<file path="src/rtl/spi_slave.sv">
// Mode-0 SPI slave: the external SCK/CS_N/MOSI are synchronised and oversampled in sys_clk, with a one-entry tx holding buffer.
// Latency: rx_valid comes 3 sys_clk after the last SCK rise at the pin; there is no rx backpressure, and tx_ready drops while the buffer is full.
module spi_slave #(
    parameter int DATA_W = 8
) (
    input  logic              sys_clk,
    input  logic              rst,
    input  logic              spi_sck,
    input  logic              spi_cs_n,
    input  logic              spi_mosi,
    output logic              spi_miso,
    output logic              spi_miso_oe,
    input  logic [DATA_W-1:0] tx_data,
    input  logic              tx_valid,
    output logic              tx_ready,
    output logic [DATA_W-1:0] rx_data,
    output logic              rx_valid,
    output logic              tx_underrun
);
    localparam int CNT_W = $clog2(DATA_W) + 1;
    localparam logic [CNT_W-1:0] LAST_BIT = CNT_W'(DATA_W - 1);

    typedef enum logic {IDLE, ACTIVE} state_t;

    state_t             state_q, state_d;
    logic [2:0]         sck_q, cs_q;
    logic [1:0]         mosi_q;
    logic [1:0]         prime;
    logic               armed;
    logic               buf_full;
    logic [DATA_W-1:0]  buf_dat;
    logic [DATA_W-1:0]  tx_sh;
    logic [DATA_W-1:0]  rx_sh;
    logic [DATA_W-1:0]  rx_next;
    logic [CNT_W-1:0]   bit_cnt;
    logic               reload;
    logic               sck_rise, sck_fall, cs_rise, cs_fall;
    logic               start, load, wr;

    always_ff @(posedge sys_clk or posedge rst) begin
        if (rst) begin
            sck_q  <= 3'b000;
            cs_q   <= 3'b111;
            mosi_q <= 2'b00;
        end else begin
            sck_q  <= {sck_q[1:0], spi_sck};
            cs_q   <= {cs_q[1:0], spi_cs_n};
            mosi_q <= {mosi_q[0], spi_mosi};
        end
    end

    assign sck_rise = sck_q[1] & ~sck_q[2];
    assign sck_fall = ~sck_q[1] & sck_q[2];
    assign cs_rise  = cs_q[1] & ~cs_q[2];
    assign cs_fall  = ~cs_q[1] & cs_q[2];
    assign rx_next  = {rx_sh[DATA_W-2:0], mosi_q[1]};

    // The synchroniser holds its reset value for two cycles, so CS_N can only
    // arm the slave once it really reflects the pin.
    always_ff @(posedge sys_clk or posedge rst) begin
        if (rst) begin
            prime <= 2'b00;
            armed <= 1'b0;
        end else begin
            prime <= {prime[0], 1'b1};
            if (prime[1] && cs_q[1])
                armed <= 1'b1;
        end
    end

    always_ff @(posedge sys_clk or posedge rst) begin
        if (rst) state_q <= IDLE;
        else     state_q <= state_d;
    end

    always_comb begin
        state_d = state_q;
        start   = 1'b0;
        case (state_q)
            IDLE: begin
                if (cs_fall && armed) begin
                    state_d = ACTIVE;
                    start   = 1'b1;
                end
            end
            ACTIVE: begin
                if (cs_rise)
                    state_d = IDLE;
            end
            default: state_d = IDLE;
        endcase
    end

    assign wr   = tx_valid && !buf_full;
    assign load = start || (state_q == ACTIVE && !cs_rise && sck_fall && reload);

    always_ff @(posedge sys_clk or posedge rst) begin
        if (rst) begin
            buf_full    <= 1'b0;
            buf_dat     <= '0;
            tx_sh       <= '0;
            rx_sh       <= '0;
            rx_data     <= '0;
            rx_valid    <= 1'b0;
            tx_underrun <= 1'b0;
            bit_cnt     <= '0;
            reload      <= 1'b0;
        end else begin
            rx_valid    <= 1'b0;
            tx_underrun <= 1'b0;
            if (load) begin
                if (buf_full) begin
                    tx_sh    <= buf_dat;
                    buf_full <= 1'b0;
                end else begin
                    tx_sh       <= '0;
                    tx_underrun <= 1'b1;
                end
            end
            // A write only happens into an empty buffer, so it never races a drain.
            if (wr) begin
                buf_full <= 1'b1;
                buf_dat  <= tx_data;
            end
            if (start || (state_q == ACTIVE && cs_rise)) begin
                bit_cnt <= '0;
                reload  <= 1'b0;
            end else if (state_q == ACTIVE) begin
                if (sck_rise) begin
                    rx_sh <= rx_next;
                    if (bit_cnt == LAST_BIT) begin
                        rx_data  <= rx_next;
                        rx_valid <= 1'b1;
                        bit_cnt  <= '0;
                        reload   <= 1'b1;
                    end else begin
                        bit_cnt <= bit_cnt + 1'b1;
                    end
                end
                if (sck_fall) begin
                    if (reload) reload <= 1'b0;
                    else        tx_sh  <= tx_sh << 1;
                end
            end
        end
    end

    assign tx_ready    = !buf_full;
    assign spi_miso_oe = (state_q == ACTIVE);
    assign spi_miso    = (state_q == ACTIVE) ? tx_sh[DATA_W-1] : 1'b0;

endmodule
</file>
<file path="config.mk">
export PLATFORM = ihp-sg13g2
export DESIGN_NAME = spi_slave
export DESIGN_NICKNAME = d
export VERILOG_FILES = /design/src/rtl/spi_slave.sv
export SDC_FILE = /design/constraint.sdc
export NUM_CORES = 1
export LEC_CHECK = 0
export ABC_AREA = 1
export BUFFER_PORTS_ARGS = -buffer_cell sg13g2_buf_2
export CORE_MARGIN = 30
export CORE_UTILIZATION = 59
export DETAILED_ROUTE_END_ITERATION = 8
export PLACE_DENSITY = 0.84
export SLEW_MARGIN = 15
export SYNTH_ARGS = -nofsm -noshare
export SYNTH_HDL_FRONTEND = slang
export SYNTH_SLANG_ARGS = --single-unit
</file>
<file path="constraint.sdc">
create_clock -name sys_clk -period 2.6 [get_ports sys_clk]
set_clock_uncertainty 0.2 [all_clocks]
set_input_delay 0.52 -clock sys_clk [delete_from_list [all_inputs] [get_ports sys_clk]]
set_output_delay 0.52 -clock sys_clk [all_outputs]
set_load 0.01 [all_outputs]
</file>
==> results of run 1 <==
## worst paths after layout
check	to	slack, ps
worst max-delay path	spi_miso	1210
worst min-delay path	mosi_q[1]	4
worst max register to register	tx_sh[5]	1240
worst min register to register	mosi_q[1]	4
max in group asynchronous	rx_data[0]	1320
min in group asynchronous	cs_q[1]	370
## kinds of logic (layout without fill, tap and decap cells)
group,Yosys count,count (layout)
multiplexers,8,8
other,1,1
buffers and inverters,32,85
flip-flops,51,51
AND/OR/NAND/NOR,98,98
AO/OA/AOI/OAI,21,21
## through the flow
stage	hold WS, ps	instance area [um^2]
global route	11.1	4370
global placement	-15.5	4180
CTS	5.24	4370
finish	4.50	4370
floorplan	-16.4	3910
detailed placement	-15.5	4180
## report_power, final
group	switching, mW	internal [mW]
combinational	0.133	0.139
sequential	0.0671	1.29
clock	0.165	0.133
total	0.365	1.57
## layout make-up
type                    instances  area share
repair buffers                 45      0.0897
clock inverters                 5     0.00623
clock buffers                   9      0.0299
flip-flops and latches         51       0.572
tie cells                       1     0.00166
multi-input cells             127       0.266
inverters                      26      0.0353
## state kept, by name (all words and copies together) (netlist names)
name	cells
rx_valid	1
cs_q	3
bit_cnt	4
rx_sh	7
sck_q	3
buf_full	1
rx_data	8
tx_underrun	1
tx_sh	8
buf_dat	8
spi_miso_oe	1
prime	2
armed	1
reload	1
mosi_q	2
## layer usage
metal / vias up / track usage / wire length [um]
Metal3: 12 / 0.0615 / 2360
Metal4: 0 / 0 / 63
Metal1: 809 / - / -
Metal5: - / 0 / 0
Metal2: 592 / 0.114 / 3340
## cell usage in the layout (no fill, tap or decap), drive strengths merged
cell type | synthesis | layout
nor3 | 5 | 5
mux2 | 8 | 8
o21ai | 18 | 18
inv | 26 | 31
buf | 6 | 52
and2 | 1 | 1
nor2b | 12 | 12
dfrbpq | 51 | 51
nor2 | 9 | 9
nand2b | 2 | 2
a21o | 1 | 1
dlygate4sd3 | 0 | 2
nand2 | 51 | 51
tiehi | 1 | 1
a21oi | 2 | 2
nand3 | 18 | 18
==> flow_results.xml, run 1 <==
<?xml version="1.0" encoding="UTF-8"?>
<metrics>
  <group name="status">
    <metric name="run_status" unit="">finished clean</metric>
  </group>
  <group name="critical_path">
    <metric name="crit_arrival" unit="ps">670</metric>
    <metric name="worstReg2RegStart" unit="">spi_miso_oe</metric>
    <metric name="critPathLaunch" unit="">spi_miso_oe</metric>
    <metric name="critPathMaxFanout" unit="">5</metric>
    <metric name="setup.worst_path.class" unit="">reg -&gt; out</metric>
    <metric name="critPathRequiredTime" unit="ps">1880</metric>
    <metric name="worstPathBufferInverterCount" unit="">2</metric>
    <metric name="critical_path_cell_count" unit="">3</metric>
    <metric name="crit_path_top_delay_cell" unit="">sg13g2_dfrbpq_1</metric>
    <metric name="worst-r2r-cell-count" unit="">8</metric>
    <metric name="crit_family" unit="">flip-flops</metric>
    <metric name="timing.critical_path.slowest_cell_delay" unit="ps">250</metric>
    <metric name="setup.worst_path.start_class" unit="">flip-flop</metric>
    <metric name="setup_crit_end_kind" unit="">output port</metric>
    <metric name="cell_by_cell_listing_of_the_critical_path" unit="">nand2_1 -&gt; inv_1 -&gt; buf_2</metric>
  </group>
  <group name="power_and_ir_drop">
    <metric name="power" unit="mW">1.93</metric>
    <metric name="power-per-cell-area" unit="mW/mm^2">442</metric>
    <metric name="leakagePower" unit="nW">150</metric>
    <metric name="vdd_drop_max" unit="mV">4.61</metric>
  </group>
  <group name="yosys">
    <metric name="synth_xor_area_frac" unit="">0</metric>
    <metric name="synth.most_common_cell" unit="">sg13g2_dfrbpq_1</metric>
    <metric name="synth_flop_cell" unit="">sg13g2_dfrbpq_1</metric>
    <metric name="synth_area_leaders" unit="">sg13g2_dfrbpq_1 64%, sg13g2_nand2_1 8.5%, sg13g2_nand3_1 4.2%</metric>
    <metric name="synthSimpleGateAreaFrac" unit="">0.209</metric>
    <metric name="post_synthesis_average_cell_area" unit="um^2">18.5</metric>
    <metric name="synth_top_cells_by_count" unit="">51 x sg13g2_dfrbpq_1, 46 x sg13g2_nand2_1, 23 x sg13g2_inv_1</metric>
    <metric name="synth_cell_types" unit="">23</metric>
    <metric name="synth_cells" unit="">211</metric>
    <metric name="post_synth_instance_area" unit="mm^2">0.00391</metric>
    <metric name="synth_top_cell_area_share" unit="">0.640</metric>
    <metric name="post-synth-top-area-cell" unit="">sg13g2_dfrbpq_1</metric>
    <metric name="yosys_warnings" unit="">1</metric>
    <metric name="synth_mux_area_frac" unit="">0.0372</metric>
    <metric name="synth_compound_area_frac" unit="">0.0511</metric>
    <metric name="yosysSeqAreaShare" unit="">0.640</metric>
    <metric name="largest_family_of_logic_cells_by_synthesized_area" unit="">simple AND/OR/NAND/NOR gates</metric>
    <metric name="ys_ff_latch" unit="">51</metric>
    <metric name="synth_fp_nets" unit="">225</metric>
  </group>
  <group name="placed_design">
    <metric name="io_buffer_count" unit="">26</metric>
    <metric name="place_worst_setup_slack" unit="ps">1060</metric>
    <metric name="finalWeightedCongestion" unit="">0.485</metric>
    <metric name="place.detailed.hpwl" unit="um">4510</metric>
    <metric name="dp_cells" unit="">248</metric>
  </group>
  <group name="sta">
    <metric name="relSlewSlack" unit="">0.888</metric>
    <metric name="pins_over_their_fanout_limit" unit="">0</metric>
    <metric name="slew_violations" unit="">0</metric>
    <metric name="report.final.hold_viol_count" unit="">0</metric>
    <metric name="achievable-frequency" unit="MHz">719</metric>
    <metric name="worst_slew_pin_slew" unit="ps">280</metric>
    <metric name="setup-violations-final" unit="">0</metric>
    <metric name="min_period_over_period" unit="">0.535</metric>
    <metric name="setup_repair_after_global_routing_missed_its_margin" unit="">false</metric>
    <metric name="minimum_clock_period_after_layout" unit="ps">1390</metric>
    <metric name="fin_setup_tns" unit="ps">0</metric>
    <metric name="final_critical_path_setup_slack" unit="ps">1210</metric>
  </group>
  <group name="route">
    <metric name="route.detailed.vias_per_inst" unit="">5.35</metric>
    <metric name="drt_iter0_markers" unit="">94</metric>
    <metric name="drt_pass1_iterations" unit="">4</metric>
    <metric name="route.detailed.drc" unit="">0</metric>
    <metric name="via_count" unit="">1413</metric>
    <metric name="wl_per_cell" unit="um">21.8</metric>
    <metric name="route.final.wire_length" unit="um">5760</metric>
    <metric name="drtAntennaViolNets" unit="">0</metric>
  </group>
  <group name="clocking">
    <metric name="cts-buffers-inserted" unit="">9</metric>
    <metric name="clockRootBuffer" unit="">sg13g2_buf_4</metric>
    <metric name="cts.path.max_buffers" unit="">2</metric>
    <metric name="clk_latency" unit="ps">230</metric>
    <metric name="cts.repair.resized" unit="">0</metric>
    <metric name="postCtsSetupBuffers" unit="">0</metric>
    <metric name="htree_num_levels" unit="">3</metric>
    <metric name="cts_tree" unit="">built</metric>
    <metric name="cts_hold_repair.buffers" unit="">2</metric>
    <metric name="clock-sinks" unit="">51</metric>
    <metric name="clk_transition_reported_paths" unit="ps">50</metric>
  </group>
  <group name="job">
    <metric name="max_cap_violations" unit="">0</metric>
  </group>
  <group name="floorplan">
    <metric name="initial_utilization" unit="">0.607</metric>
    <metric name="core" unit="mm^2">0.00644</metric>
    <metric name="floorplan.die.height" unit="um">141</metric>
    <metric name="pin_count" unit="">27</metric>
    <metric name="floorplan.die_area" unit="mm^2">0.0200</metric>
    <metric name="die_w" unit="um">141</metric>
    <metric name="tapCellCount" unit="">0</metric>
    <metric name="placement_rows" unit="">21</metric>
  </group>
  <group name="hold_path">
    <metric name="worstHoldPathType" unit="">reg -&gt; reg</metric>
    <metric name="hold_path_depth" unit="">0</metric>
    <metric name="hold_path.startpoint" unit="">mosi_q[0]</metric>
  </group>
  <group name="layout">
    <metric name="design.final.nets" unit="">275</metric>
    <metric name="fill_cells" unit="">328</metric>
    <metric name="fin_cells" unit="">264</metric>
    <metric name="drive_above_1_share" unit="">0.178</metric>
    <metric name="n_antenna_cell" unit="">0</metric>
    <metric name="final_core_util" unit="">0.679</metric>
    <metric name="layout-area-overhead-vs-synth" unit="%">11.9</metric>
    <metric name="regArea" unit="mm^2">0.00250</metric>
    <metric name="multi_input_logic_area" unit="mm^2">0.00116</metric>
  </group>
  <group name="global_route">
    <metric name="antenna_found_initial" unit="">0</metric>
    <metric name="vias_in_the_first_global_route" unit="">1491</metric>
    <metric name="grt_first_pass_wirelength" unit="um">9360</metric>
    <metric name="grt_start_max_net_pins" unit="">9</metric>
    <metric name="gr-total-overflow" unit="">0</metric>
    <metric name="groute.usage.overall" unit="">0.0424</metric>
  </group>
</metrics>
(Power assumes the default switching activity.)
==> run 2, diff against run 1 <==
- CORE_UTILIZATION: 59 -> 56
- PLACE_DENSITY: 0.84 -> 0.8
- clock period: 2.6 -> 1.4 ns (I/O delays scaled with it)
==> flow_results.xml, run 2 (same netlist as run 1, synthesis figures left out) <==
<?xml version="1.0" encoding="UTF-8"?>
<metrics>
  <group name="layout">
    <metric name="multi_input_logic_area" unit="mm^2">0.00116</metric>
    <metric name="reg.largest.list" unit="">buf_dat x8, rx_data x8, tx_sh x8</metric>
    <metric name="drive_above_1_share" unit="">0.181</metric>
    <metric name="design.final.nets" unit="">281</metric>
    <metric name="n_antenna_cell" unit="">0</metric>
    <metric name="layout.cells.most_common" unit="">sg13g2_dfrbpq_1</metric>
    <metric name="layout-area-overhead-vs-synth" unit="%">14.4</metric>
    <metric name="most-common-layout-cells" unit="">51 x sg13g2_dfrbpq_1, 46 x sg13g2_nand2_1, 27 x sg13g2_inv_1</metric>
    <metric name="fin_cells" unit="">270</metric>
    <metric name="final_core_util" unit="">0.647</metric>
    <metric name="fill_cells" unit="">328</metric>
    <metric name="regArea" unit="mm^2">0.00250</metric>
  </group>
  <group name="critical_path">
    <metric name="critPathMaxFanout" unit="">8</metric>
    <metric name="cell_by_cell_listing_of_the_critical_path" unit="">nand2_2 -&gt; nor2_1 -&gt; nand2_1 -&gt; buf_1 -&gt; o21ai_1</metric>
    <metric name="critPathRequiredTime" unit="ps">1290</metric>
    <metric name="worstReg2RegStart" unit="">sck_q[1]</metric>
    <metric name="setup.worst_path.class" unit="">reg -&gt; reg</metric>
    <metric name="worstPathBufferInverterCount" unit="">1</metric>
    <metric name="crit_arrival" unit="ps">1130</metric>
    <metric name="crit_family" unit="">simple AND/OR/NAND/NOR gates</metric>
    <metric name="setup_crit_end_kind" unit="">flip-flop</metric>
    <metric name="timing.critical_path.slowest_cell_delay" unit="ps">240</metric>
    <metric name="critPathLaunch" unit="">sck_q[1]</metric>
    <metric name="crit_path_top_delay_cell" unit="">sg13g2_dfrbpq_1</metric>
    <metric name="setup.worst_path.start_class" unit="">flip-flop</metric>
  </group>
  <group name="job">
    <metric name="max_cap_violations" unit="">0</metric>
  </group>
  <group name="status">
    <metric name="run_status" unit="">complete, but fails checks</metric>
    <metric name="violations" unit="">negative hold slack</metric>
  </group>
  <group name="sta">
    <metric name="slew_violations" unit="">0</metric>
    <metric name="setup_repair_after_global_routing_missed_its_margin" unit="">false</metric>
    <metric name="achievable-frequency" unit="MHz">803</metric>
    <metric name="hold_ws" unit="ps">-1.66</metric>
    <metric name="minimum_clock_period_after_layout" unit="ps">1250</metric>
    <metric name="worst_slew_pin_slew" unit="ps">221</metric>
    <metric name="pins_over_their_fanout_limit" unit="">0</metric>
    <metric name="min_period_over_period" unit="">0.889</metric>
    <metric name="report.final.hold_viol_count" unit="">1</metric>
    <metric name="relSlewSlack" unit="">0.912</metric>
    <metric name="fin_setup_tns" unit="ps">0</metric>
    <metric name="setup-violations-final" unit="">0</metric>
  </group>
  <group name="placed_design">
    <metric name="dp_cells" unit="">250</metric>
    <metric name="finalWeightedCongestion" unit="">0.493</metric>
    <metric name="place.detailed.hpwl" unit="um">4360</metric>
    <metric name="io_buffer_count" unit="">26</metric>
  </group>
  <group name="floorplan">
    <metric name="floorplan.die.height" unit="um">144</metric>
    <metric name="die_w" unit="um">144</metric>
    <metric name="initial_utilization" unit="">0.566</metric>
    <metric name="floorplan.die_area" unit="mm^2">0.0206</metric>
    <metric name="core" unit="mm^2">0.00691</metric>
    <metric name="pin_count" unit="">27</metric>
    <metric name="placement_rows" unit="">22</metric>
    <metric name="tapCellCount" unit="">0</metric>
  </group>
  <group name="route">
    <metric name="route.detailed.vias_per_inst" unit="">5.29</metric>
    <metric name="metal4WireLength" unit="um">94</metric>
    <metric name="via_count" unit="">1429</metric>
    <metric name="route.final.wire_length" unit="um">5510</metric>
    <metric name="metal2Wirelength" unit="um">3010</metric>
    <metric name="route.detailed.drc" unit="">0</metric>
    <metric name="drt_pass1_iterations" unit="">4</metric>
    <metric name="drtAntennaViolNets" unit="">0</metric>
    <metric name="metal3_wirelength" unit="um">2410</metric>
    <metric name="drt_iter0_markers" unit="">74</metric>
    <metric name="wl_per_cell" unit="um">20.4</metric>
  </group>
  <group name="power_and_ir_drop">
    <metric name="power-per-cell-area" unit="mW/mm^2">802</metric>
    <metric name="leakagePower" unit="nW">180</metric>
    <metric name="vdd_drop_max" unit="mV">9.65</metric>
  </group>
  <group name="clocking">
    <metric name="cts.repair.resized" unit="">0</metric>
    <metric name="cts-buffers-inserted" unit="">9</metric>
    <metric name="clock-sinks" unit="">51</metric>
    <metric name="clk_latency" unit="ps">220</metric>
    <metric name="htree_num_levels" unit="">3</metric>
    <metric name="clk_transition_reported_paths" unit="ps">50</metric>
    <metric name="cts.path.max_buffers" unit="">2</metric>
    <metric name="cts_tree" unit="">built</metric>
    <metric name="clockRootBuffer" unit="">sg13g2_buf_4</metric>
  </group>
  <group name="hold_path">
    <metric name="hold_path.startpoint" unit="">cs_q[0]</metric>
    <metric name="worstHoldPathType" unit="">reg -&gt; reg</metric>
  </group>
  <group name="global_route">
    <metric name="groute.usage.overall" unit="">0.0397</metric>
    <metric name="antenna_found_initial" unit="">0</metric>
    <metric name="gr-total-overflow" unit="">0</metric>
    <metric name="grt_start_max_net_pins" unit="">9</metric>
    <metric name="grt_first_pass_wirelength" unit="um">9010</metric>
    <metric name="vias_in_the_first_global_route" unit="">1534</metric>
  </group>
</metrics>
## run 2: changes by cell type in the layout (fill, tap and decap cells not counted)
cell	before	now
sg13g2_buf_1	17	18
sg13g2_dlygate4sd3_1	2	6
sg13g2_inv_2	1	2
sg13g2_inv_1	28	27
sg13g2_buf_8	0	1
## run 2: stage by stage
step | hold WS (ps) | cell area [um^2] | total power, mW | worst slack, ps
2_1_floorplan | -16.4 | 3910 | 2.92 | 274
3_3_place_gp | -15.4 | 4210 | 3.04 | 211
3_5_place_dp | -14.4 | 4210 | 3.07 | 172
4_1_cts | 0.923 | 4470 | 3.61 | 158
5_1_grt | 12.6 | 4470 | 3.75 | 47.5
6_report | -1.66 | 4470 | 3.58 | 155
## run 2: worst reg2reg max path: cells and delay by family, from the launching register on
family                 cells  stage delay, ps
AND/OR/NAND/NOR            3             370
flip-flops                 1             240
buffers and inverters      1             180
AO/OA/AOI/OAI              1             120
## run 2: area by class of cell
class                      instances  area share
inverter                          26      0.0349
sequential                        51       0.559
timing repair buffer              51       0.109
clock buffer                       9      0.0292
multi-input combinational        127       0.260
tie                                1     0.00162
clock inverter                     5     0.00609
## run 2: worst paths after layout
path / endpoint / slack [ps] / cells after the start
hold reg to reg: cs_q[1] / -2 / 0
setup / recovery: rx_sh[3] / 150 / 5
max in group asynchronous: rx_valid / 570 / 4
min in group asynchronous: buf_dat[3] / 110 / 2
setup reg to reg: rx_sh[3] / 150 / 5
hold / removal: cs_q[1] / -2 / 0
## run 2: what timing repair did
item / 4_1_cts / 5_1_grt
endpoints found under the hold margin: 6 / 0
hold buffers: 6 / 0
setup buffers: 0 / 0
endpoints found under the setup margin: 0 / 0
## run 2: where the power goes
group	switching, mW	internal, mW	total [mW]
registers	0.118	2.40	2.52
logic	0.254	0.269	0.523
clock network	0.289	0.247	0.537
total	0.662	2.92	3.58
## run 2: layer usage
layer	track usage	share of wire	vias up
Metal2	0.0990	0.54	588
Metal1	-	-	828
Metal5	0	0	-
Metal3	0.0638	0.44	13
Metal4	0	0.017	0
==> run 3, diff against run 2 <==
- REMOVE_ABC_BUFFERS: default -> 1
- SKIP_LAST_GASP: default -> 1
==> flow_results.xml, run 3 (same netlist as run 1, synthesis figures left out) <==
<?xml version="1.0" encoding="UTF-8"?>
<metrics>
  <group name="clocking">
    <metric name="cts-buffers-inserted" unit="">9</metric>
    <metric name="clock-sinks" unit="">51</metric>
    <metric name="clk_latency" unit="ps">230</metric>
    <metric name="cts_tree" unit="">built</metric>
    <metric name="clockRootBuffer" unit="">sg13g2_buf_4</metric>
    <metric name="clk_transition_reported_paths" unit="ps">50</metric>
    <metric name="htree_num_levels" unit="">3</metric>
    <metric name="cts.repair.resized" unit="">0</metric>
    <metric name="cts.path.max_buffers" unit="">2</metric>
  </group>
  <group name="critical_path">
    <metric name="worst-r2r-setup-slack" unit="ps">170</metric>
    <metric name="setup.worst_path.class" unit="">reg -&gt; reg</metric>
    <metric name="critPathMaxFanout" unit="">7</metric>
    <metric name="worst_flop_to_flop_path_endpoint" unit="">tx_sh[3]</metric>
    <metric name="crit_path_top_delay_cell" unit="">sg13g2_dfrbpq_1</metric>
    <metric name="crit_arrival" unit="ps">1150</metric>
    <metric name="worst-r2r-cell-count" unit="">7</metric>
    <metric name="cell_by_cell_listing_of_the_critical_path" unit="">nor2_1 -&gt; nand2_1 -&gt; nor2b_2 -&gt; buf_1 -&gt; nor2b_1 -&gt; nor2b_1 -&gt; nand2_1</metric>
    <metric name="timing.critical_path.slowest_cell_delay" unit="ps">250</metric>
    <metric name="critPathRequiredTime" unit="ps">1320</metric>
    <metric name="worstReg2RegStart" unit="">spi_miso_oe</metric>
    <metric name="setup.worst_path.start_class" unit="">flip-flop</metric>
    <metric name="setup_crit_end_kind" unit="">flip-flop</metric>
  </group>
  <group name="global_route">
    <metric name="gr-total-overflow" unit="">0</metric>
    <metric name="groute.usage.overall" unit="">0.0381</metric>
    <metric name="grt_first_pass_wirelength" unit="um">8530</metric>
    <metric name="grt_start_max_net_pins" unit="">9</metric>
    <metric name="vias_in_the_first_global_route" unit="">1482</metric>
    <metric name="antenna_found_initial" unit="">0</metric>
  </group>
  <group name="sta">
    <metric name="hold_ws" unit="ps">6.25</metric>
    <metric name="slew_violations" unit="">0</metric>
    <metric name="achievable-frequency" unit="MHz">815</metric>
    <metric name="report.final.hold_viol_count" unit="">0</metric>
    <metric name="min_period_over_period" unit="">0.876</metric>
    <metric name="setup-violations-final" unit="">0</metric>
    <metric name="relSlewSlack" unit="">0.914</metric>
    <metric name="pins_over_their_fanout_limit" unit="">0</metric>
    <metric name="minimum_clock_period_after_layout" unit="ps">1230</metric>
    <metric name="worst_slew_pin_slew" unit="ps">215</metric>
    <metric name="setup_repair_after_global_routing_missed_its_margin" unit="">false</metric>
  </group>
  <group name="layout">
    <metric name="drive_above_1_share" unit="">0.201</metric>
    <metric name="most-common-layout-cells" unit="">51 x sg13g2_dfrbpq_1, 46 x sg13g2_nand2_1, 30 x sg13g2_buf_2</metric>
    <metric name="layout-area-overhead-vs-synth" unit="%">14.7</metric>
    <metric name="n_antenna_cell" unit="">0</metric>
    <metric name="reg.largest.list" unit="">buf_dat x8, rx_data x8, tx_sh x8</metric>
    <metric name="layout.cells.most_common" unit="">sg13g2_dfrbpq_1</metric>
    <metric name="design.final.nets" unit="">280</metric>
    <metric name="final_core_util" unit="">0.649</metric>
  </group>
  <group name="power_and_ir_drop">
    <metric name="power-per-cell-area" unit="mW/mm^2">795</metric>
    <metric name="leakagePower" unit="nW">177</metric>
    <metric name="power" unit="mW">3.56</metric>
    <metric name="vdd_drop_max" unit="mV">5.77</metric>
  </group>
  <group name="route">
    <metric name="metal4WireLength" unit="um">84</metric>
    <metric name="route.detailed.drc" unit="">0</metric>
    <metric name="metal2Wirelength" unit="um">2830</metric>
    <metric name="route.final.wire_length" unit="um">5260</metric>
    <metric name="metal3_wirelength" unit="um">2350</metric>
    <metric name="via_count" unit="">1400</metric>
    <metric name="drtAntennaViolNets" unit="">0</metric>
    <metric name="wl_per_cell" unit="um">19.6</metric>
    <metric name="highest_layer" unit="">Metal4</metric>
    <metric name="drt_iter0_markers" unit="">59</metric>
    <metric name="route.detailed.vias_per_inst" unit="">5.20</metric>
    <metric name="drt_pass1_iterations" unit="">4</metric>
  </group>
  <group name="placed_design">
    <metric name="io_buffer_count" unit="">26</metric>
    <metric name="finalWeightedCongestion" unit="">0.496</metric>
    <metric name="place.detailed.hpwl" unit="um">4070</metric>
  </group>
  <group name="floorplan">
    <metric name="pin_count" unit="">27</metric>
    <metric name="tapCellCount" unit="">0</metric>
    <metric name="floorplan.die_area" unit="mm^2">0.0206</metric>
    <metric name="placement_rows" unit="">22</metric>
    <metric name="floorplan.die.height" unit="um">144</metric>
    <metric name="initial_utilization" unit="">0.566</metric>
    <metric name="die_w" unit="um">144</metric>
    <metric name="core" unit="mm^2">0.00691</metric>
  </group>
  <group name="hold_path">
    <metric name="hold_end" unit="">mosi_q[1]</metric>
    <metric name="hold_path.startpoint" unit="">mosi_q[0]</metric>
    <metric name="worstHoldPathType" unit="">reg -&gt; reg</metric>
    <metric name="hold_path_depth" unit="">0</metric>
  </group>
  <group name="status">
    <metric name="run_status" unit="">finished clean</metric>
  </group>
  <group name="job">
    <metric name="max_cap_violations" unit="">0</metric>
  </group>
</metrics>
[run 3: changes by cell type in the layout (fill, tap and decap cells not counted)]
cell	delta
sg13g2_buf_1	-7
sg13g2_buf_2	+4
sg13g2_buf_4	+2
sg13g2_inv_1	+1
sg13g2_inv_2	-1
[run 3: worst max-delay path by stage]
stage | to | cells after the start | from
detailed placement | tx_sh[3] | 7 | spi_miso_oe
global placement | rx_data[1] | 6 | sck_q[1]
global route | tx_sh[3] | 7 | spi_miso_oe
finish | tx_sh[3] | 7 | spi_miso_oe
floorplan | armed | 1 | rst
CTS | tx_sh[3] | 7 | spi_miso_oe
[run 3: final cells by class]
| class | instances | area [um^2] |
|---|---|---|
| Clock buffer | 9 | 131 |
| Clock inverter | 5 | 27.2 |
| Fill cell | 344 | 2420 |
| Inverter | 26 | 154 |
| Multi-Input combinational cell | 127 | 1160 |
| Sequential cell | 51 | 2500 |
| Tie cell | 1 | 7.26 |
| Timing Repair Buffer | 50 | 503 |
[run 3: stage by stage]
stage          cells  instance area [um^2]  worst slack [ps]  setup TNS [ps]
3_5_place_dp     249                  4230               193               0
3_3_place_gp     249                  4230               247               0
4_1_cts          269                  4480               172               0
6_report         269                  4480               173               0
5_1_grt          269                  4480              71.8               0
2_1_floorplan    205                  3820              -180           -9190
[run 3: layer usage]
metal   GRT usage  up-vias
Metal1          -      817
Metal2     0.0951      569
Metal3     0.0613       14
Metal4          0        0
Metal5          0        -
[run 3: worst max-delay path: cells and delay by family (launching register included)]
family        cells  cell delay (ps)
simple gates      6              500
flops             1              250
buf+inv           1              160
[run 3: power by group]
| group | internal (mW) | switching (mW) |
|---|---|---|
| Sequential | 2.40 | 0.116 |
| Clock | 0.247 | 0.297 |
| Combinational | 0.270 | 0.230 |
[run 3: what timing repair did]
action / 4_1_cts / 5_1_grt
hold buffers: 6 / 0
hold endpoints to repair: 6 / 0
setup endpoints to repair: 0 / 0
setup buffers: 0 / 0
